$ cat src/rtl/m72_pkg.sv
// Shared types and constants for the m72 SDRAM channel plumbing.
// Channel 3 is shared by the ROM loader, the CPU and an auxiliary client.
package m72_pkg;

   typedef enum logic [1:0] {
      ARB_IDLE  = 2'd0,
      ARB_ISSUE = 2'd1,
      ARB_DONE  = 2'd2
   } arb_state_t;

   localparam int SDR_CH3_CLIENTS = 3;

   localparam int CH3_ROM = 0;
   localparam int CH3_CPU = 1;
   localparam int CH3_AUX = 2;

endpackage

$ cat src/rtl/sdram_ch_arbiter_rr_select.sv
// Round-robin pick: the first set bit of eligible, searching upward from ptr
// and wrapping modulo NUM_CH (NUM_CH need not be a power of two).
module rr_select #(
   parameter int NUM_CH = 3,
   localparam int PTR_W = $clog2(NUM_CH)
) (
   input  logic [NUM_CH-1:0] eligible,
   input  logic [PTR_W-1:0]  ptr,
   output logic              valid,
   output logic [PTR_W-1:0]  index
);

   int k;

   always_comb begin
      valid = 1'b0;
      index = '0;
      k     = 0;
      for (int i = 0; i < NUM_CH; i++) begin
         k = int'(ptr) + i;
         if (k >= NUM_CH) k = k - NUM_CH;
         if (!valid && eligible[k]) begin
            valid = 1'b1;
            index = PTR_W'(k);
         end
      end
   end

endmodule

$ cat src/rtl/sdram_ch_arbiter.sv
// Registered round-robin arbiter multiplexing NUM_CH req/ready clients onto
// one SDRAM channel, with optional exclusive lock to a single client.
module sdram_ch_arbiter
   import m72_pkg::*;
#(
   parameter int NUM_CH    = SDR_CH3_CLIENTS,
   parameter int ADDR_W    = 24,
   parameter int DATA_W    = 16,
   parameter int RESET_PTR = 0,
   localparam int BE_W     = DATA_W / 8,
   localparam int PTR_W    = $clog2(NUM_CH)
) (
   input  logic                     clk,
   input  logic                     reset,
   // Valid/ready: a requester holds req with a stable payload until its
   // one-cycle ready pulse, then drops req on the following cycle.
   input  logic [NUM_CH-1:0]        cl_req,
   input  logic [NUM_CH*ADDR_W-1:0] cl_addr,
   input  logic [NUM_CH*DATA_W-1:0] cl_din,
   input  logic [NUM_CH*BE_W-1:0]   cl_be,
   input  logic [NUM_CH-1:0]        cl_rnw,
   output logic [DATA_W-1:0]        cl_dout,
   output logic [NUM_CH-1:0]        cl_rdy,
   input  logic                     lock_en,
   input  logic [PTR_W-1:0]         lock_ch,
   output logic [ADDR_W-1:0]        sdr_addr,
   output logic [DATA_W-1:0]        sdr_din,
   output logic [BE_W-1:0]          sdr_be,
   output logic                     sdr_rnw,
   output logic                     sdr_req,
   input  logic                     sdr_rdy,
   input  logic [DATA_W-1:0]        sdr_dout,
   output logic                     busy,
   output logic [PTR_W-1:0]         grant_ch,
   output logic [1:0]               dbg_state,
   output logic [PTR_W-1:0]         dbg_rr_ptr
);

   arb_state_t          state_q,    state_d;
   logic [PTR_W-1:0]    rr_ptr_q,   rr_ptr_d;
   logic [PTR_W-1:0]    grant_q,    grant_d;
   logic [ADDR_W-1:0]   sdr_addr_q, sdr_addr_d;
   logic [DATA_W-1:0]   sdr_din_q,  sdr_din_d;
   logic [BE_W-1:0]     sdr_be_q,   sdr_be_d;
   logic                sdr_rnw_q,  sdr_rnw_d;
   logic                sdr_req_q,  sdr_req_d;
   logic [NUM_CH-1:0]   cl_rdy_q,   cl_rdy_d;
   logic [DATA_W-1:0]   cl_dout_q,  cl_dout_d;

   logic [NUM_CH-1:0]   lock_mask;
   logic [NUM_CH-1:0]   eligible;
   logic                sel_valid;
   logic [PTR_W-1:0]    sel_idx;

   // An out-of-range lock_ch yields an empty mask, so nothing is eligible.
   always_comb begin
      lock_mask = '0;
      if (int'(lock_ch) < NUM_CH) lock_mask[lock_ch] = 1'b1;
      eligible = lock_en ? (cl_req & lock_mask) : cl_req;
   end

   rr_select #(.NUM_CH(NUM_CH)) u_rr_select (
      .eligible (eligible),
      .ptr      (rr_ptr_q),
      .valid    (sel_valid),
      .index    (sel_idx)
   );

   always_comb begin
      state_d    = state_q;
      rr_ptr_d   = rr_ptr_q;
      grant_d    = grant_q;
      sdr_addr_d = sdr_addr_q;
      sdr_din_d  = sdr_din_q;
      sdr_be_d   = sdr_be_q;
      sdr_rnw_d  = sdr_rnw_q;
      sdr_req_d  = sdr_req_q;
      cl_dout_d  = cl_dout_q;
      cl_rdy_d   = '0;
      case (state_q)
         ARB_IDLE: begin
            if (sel_valid) begin
               sdr_addr_d = cl_addr[sel_idx*ADDR_W +: ADDR_W];
               sdr_din_d  = cl_din[sel_idx*DATA_W +: DATA_W];
               sdr_be_d   = cl_be[sel_idx*BE_W +: BE_W];
               sdr_rnw_d  = cl_rnw[sel_idx];
               grant_d    = sel_idx;
               sdr_req_d  = 1'b1;
               state_d    = ARB_ISSUE;
            end
         end
         ARB_ISSUE: begin
            if (sdr_rdy) begin
               sdr_req_d = 1'b0;
               if (sdr_rnw_q) cl_dout_d = sdr_dout;
               cl_rdy_d[grant_q] = 1'b1;
               if (grant_q == PTR_W'(NUM_CH - 1)) rr_ptr_d = '0;
               else                               rr_ptr_d = grant_q + 1'b1;
               state_d = ARB_DONE;
            end
         end
         // One dead cycle so the finished client's req has dropped before
         // the next arbitration looks at it.
         ARB_DONE: state_d = ARB_IDLE;
         default:  state_d = ARB_IDLE;
      endcase
   end

   always_ff @(posedge clk) begin
      if (reset) begin
         state_q    <= ARB_IDLE;
         rr_ptr_q   <= PTR_W'(RESET_PTR);
         grant_q    <= '0;
         sdr_addr_q <= '0;
         sdr_din_q  <= '0;
         sdr_be_q   <= '0;
         sdr_rnw_q  <= 1'b1;
         sdr_req_q  <= 1'b0;
         cl_rdy_q   <= '0;
         cl_dout_q  <= '0;
      end else begin
         state_q    <= state_d;
         rr_ptr_q   <= rr_ptr_d;
         grant_q    <= grant_d;
         sdr_addr_q <= sdr_addr_d;
         sdr_din_q  <= sdr_din_d;
         sdr_be_q   <= sdr_be_d;
         sdr_rnw_q  <= sdr_rnw_d;
         sdr_req_q  <= sdr_req_d;
         cl_rdy_q   <= cl_rdy_d;
         cl_dout_q  <= cl_dout_d;
      end
   end

   assign sdr_addr   = sdr_addr_q;
   assign sdr_din    = sdr_din_q;
   assign sdr_be     = sdr_be_q;
   assign sdr_rnw    = sdr_rnw_q;
   assign sdr_req    = sdr_req_q;
   assign cl_rdy     = cl_rdy_q;
   assign cl_dout    = cl_dout_q;
   assign grant_ch   = grant_q;
   assign busy       = (state_q != ARB_IDLE);
   assign dbg_state  = state_q;
   assign dbg_rr_ptr = rr_ptr_q;

endmodule

$ cat config.mk
export PLATFORM = ihp-sg13g2
export DESIGN_NAME = sdram_ch_arbiter
export DESIGN_NICKNAME = d
export VERILOG_FILES = /design/src/rtl/m72_pkg.sv /design/src/rtl/sdram_ch_arbiter_rr_select.sv /design/src/rtl/sdram_ch_arbiter.sv
export SDC_FILE = /design/constraint.sdc
export NUM_CORES = 1
export LEC_CHECK = 0
export BUFFER_PORTS_ARGS = -buffer_cell sg13g2_buf_2
export CORE_AREA = 24 24 157 160
export DETAILED_ROUTE_END_ITERATION = 6
export DIE_AREA = 0 0 181 184
export GPL_TIMING_DRIVEN = 0
export PLACE_DENSITY = 0.69
export SLEW_MARGIN = 20
export SYNTH_ARGS = -nofsm -noshare
export SYNTH_HDL_FRONTEND = slang
export SYNTH_SLANG_ARGS = --single-unit
export TNS_END_PERCENT = 10
$ cat constraint.sdc
create_clock -name clk -period 1.18 [get_ports clk]
set_input_delay 0.059 -clock clk [delete_from_list [all_inputs] [get_ports clk]]
set_output_delay 0.059 -clock clk [all_outputs]
set_load 0.03 [all_outputs]
==> results.tsv <==
stage	metric	value	unit
yosys	synth unique cells	28	
cts	clock transition at the registers of the reported paths	0.03	ns
cells_and_area	share of layout cells above drive strength 1	38.5	%
cts	H-tree level count	4	
setup_path	CP startpoint kind	register	
cts	clock sink count	69	
global_routing	vias in the first global route	4761	
placed_design	# placed instances	699	
floorplanning	Starting Density	40.0	%
cts	Max clock buf depth	2	
timing	final setup skew	0.00857	ns
yosys	simple logic cell fraction of the synthesized area	14.6	%
job	Max Cap Violations	0	
timing	Fin. Hold Viols	0	
detailed_routing	# DRC	0	
setup_path	Critical Path RT	1.38	ns
power	worst vdd ir	14000	µV
cells_and_area	Fill cells	738	
cells_and_area	Finished Cell Area	0.0128	mm²
detailed_routing	Routed WL	26400	µm
run_status	status	finished, violations left	
timing	unrepaired setup endpoints after global routing	yes	
cts	total CTS buffers	17	
cells_and_area	Area Growth Syn to Fin	82.3	%
setup_path	arrival time worst endpoint	1.49	ns
floorplanning	Die X	181	µm
timing	max-fanout violation count	1	
placed_design	placed inst area	0.00976	mm²
yosys	syn_area_per_cell	18.5	µm²
detailed_routing	Initial DRC Count	341	
floorplanning	Tap Cells	0	
setup_path	CP endpoint kind	register	
setup_path	Setup CP Type	reg2reg	
cts	root buf cell	buf_4	
detailed_routing	ANT nets after route	0	
global_routing	total gr overflow	0	
yosys	post-synthesis compound-gate area fraction	16.0	%
timing	Max-slew headroom	91.8	%
yosys	register bit total from synthesis	69	
setup_path	CP Max Fanout	6	
yosys	Post-Synthesis Cells	381	
floorplanning	die area	0.0333	mm²
yosys	XOR/XNOR share of the synthesized area	0.206	%
floorplanning	CORE AREA	0.0176	mm²
run_status	failing checks	max-fanout violations, negative setup slack	
placed_design	IO buf count	222	
detailed_routing	drt wl/cell	30.4	µm
timing	Slew Limit Fails	0	
power	leakage power	442	nW
timing	post-route clock period utilization	109	%
placed_design	HPWL after detailed placement	17900	µm
yosys	post-synthesis sequential area ratio	48.0	%
placed_design	Placement Setup Slack	-0.415	ns
timing	final worst slack	-0.110	ns
power	Pwr Density	549	mW/mm²
cells_and_area	ANT cells	0	
detailed_routing	total number of vias	4656	
yosys	largest family of logic cells by synthesized area	compound AO/OA/AOI/OAI gates	
timing	Worst-Margin Slew	0.206	ns
cts	worst skew pair latency	0.33	ns
detailed_routing	TritonRoute pass-1 iters	4	
cells_and_area	post-route insts no fill	868	
yosys	post-synthesis mux area share	11.2	%
floorplanning	I/O pin count	224	
timing	Tmin final	1.29	ns
cts	CTS tree	done	
yosys	Syn. warnings	1	
timing	final hold slack	0.0195	ns
floorplanning	Chip Height	184	µm
global_routing	first-pass GRT wire length	37300	µm
global_routing	Tot GR Track Use	10.3	%
yosys	Post-Syn Area	0.00704	mm²
global_routing	largest net degree at the start of global routing	17	
detailed_routing	Via density	5.36	
global_routing	initial antenna violation count	0	
worst_hold_path	worst min-delay path class	in2reg	
cells_and_area	fin nets	1009	
timing	number of setup violations in the final report	41	
timing	Fmax	775	MHz
placed_design	GP Congestion	0.605	
floorplanning	# rows	35	
-- critical path, cell delays in order, from the launching register on --
cell      delay (ns)
dfrbpq_2        0.22
nand3b_1        0.09
a21o_1          0.08
nand4_1         0.18
buf_8           0.16
buf_16          0.08
buf_1           0.10
mux2_1          0.17
nand2_2         0.06
o21ai_1         0.04
-- per-layer routing --
metal   track usage, %  vias up  wire length (µm)
Metal1               -     2304                 -
Metal2            27.7     2161             14500
Metal3            14.6      191             10400
Metal4           0.761        0              1520
Metal5               0        -                 0
-- sequential cells by signal (all words and copies together) (netlist names) --
signal / cells
sdr_addr: 24
cl_dout: 16
sdr_din: 16
cl_rdy: 3
dbg_rr_ptr: 2
dbg_state: 2
grant_ch: 2
sdr_be: 2
sdr_req: 1
sdr_rnw: 1
-- cell type report --
class                           instances  area (µm²)  share of cell area (%)
Buffer                                 31         657                    5.12
Multi-Input combinational cell        271        2980                    23.2
Clock inverter                         11        59.9                   0.466
Timing Repair Buffer                  388        4790                    37.3
Clock buffer                           21         421                    3.28
Inverter                                8        43.5                   0.339
Sequential cell                        69        3390                    26.4
Tie cell                               69         501                    3.90
-- worst paths after layout --
kind / start / to / slack [ns] / cells after the start
max: dbg_rr_ptr[0]$_SDFFE_PP0P_ / sdr_addr[1]$_SDFFE_PP0P_ / -0.11 / 9
min: cl_din[1] / sdr_din[1]$_SDFFE_PP0P_ / 0.02 / 4
max reg2reg: dbg_rr_ptr[0]$_SDFFE_PP0P_ / sdr_addr[1]$_SDFFE_PP0P_ / -0.11 / 9
min reg2reg: dbg_state[1]$_SDFFE_PP0P_ / dbg_state[0]$_SDFFE_PP0P_ / 0.28 / 1
-- cells in the mapped netlist --
master	n	share of area (%)
nand2_1	37	3.8
nor2_1	13	1.3
a21o_1	1	0.18
inv_1	8	0.62
buf_4	2	0.41
nor3_1	3	0.39
nand4_1	2	0.31
and2_1	4	0.52
buf_1	13	1.3
and4_1	1	0.21
dfrbpq_1	69	48
nor2b_1	1	0.13
o21ai_1	44	5.7
nand3_1	4	0.52
mux2_1	39	10
buf_8	6	2.0
tiehi	1	0.10
nand3b_1	3	0.54
buf_2	3	0.39
nand2b_1	3	0.39
nand2_2	40	6.2
mux2_2	4	1.1
buf_16	8	5.2
a221oi_1	1	0.21
nor4_1	2	0.31
xnor2_1	1	0.21
a22oi_1	45	6.9
a21oi_1	23	3.0
-- cell usage in the layout, fill, tap and decap left out, types with 4 or more instances in the layout --
cell,n
buf_8,31
mux2_1,39
mux2_2,4
a21oi_1,23
nand2_1,36
buf_16,16
dfrbpq_1,65
tiehi,69
nor2_2,4
o21ai_1,44
dlygate4sd3_1,122
buf_2,227
a22oi_1,45
nand3_1,4
inv_1,19
nand2_2,41
buf_1,38
dfrbpq_2,4
nor2_1,9
buf_4,6
-- cells by family after synthesis --
logic type	count (synthesis)
and+or+nand+nor	113
buffers and inverters	40
muxes	43
DFF	69
other	1
AOI/OAI and AO/OA	114
xor gates and xnor gates	1
-- repair_timing --
item,4_1_cts,5_1_grt
setup buffers,16,1
pin swaps,44,5
setup endpoints to repair,51,58
hold buffers,114,8
endpoints found under the hold margin,62,4
resized for setup,68,5
-- power by group --
group / switching [mW] / total, mW / internal (mW)
Clock: 0.702 / 1.79 / 1.09
Combinational: 0.805 / 1.74 / 0.934
Sequential: 0.0824 / 3.53 / 3.44
-- through the flow --
stage / setup TNS, ns / util (%) / total power, mW
finish: -2.38 / 73.0 / 7.05
global route: -5.27 / 73.0 / 7.31
global placement: -0.00824 / 54.3 / 4.77
CTS: -1.37 / 72.1 / 7.02
detailed placement: -15.15 / 55.5 / 4.84
floorplan: 0 / - / 4.31
Power figures use the tool's default switching activity.
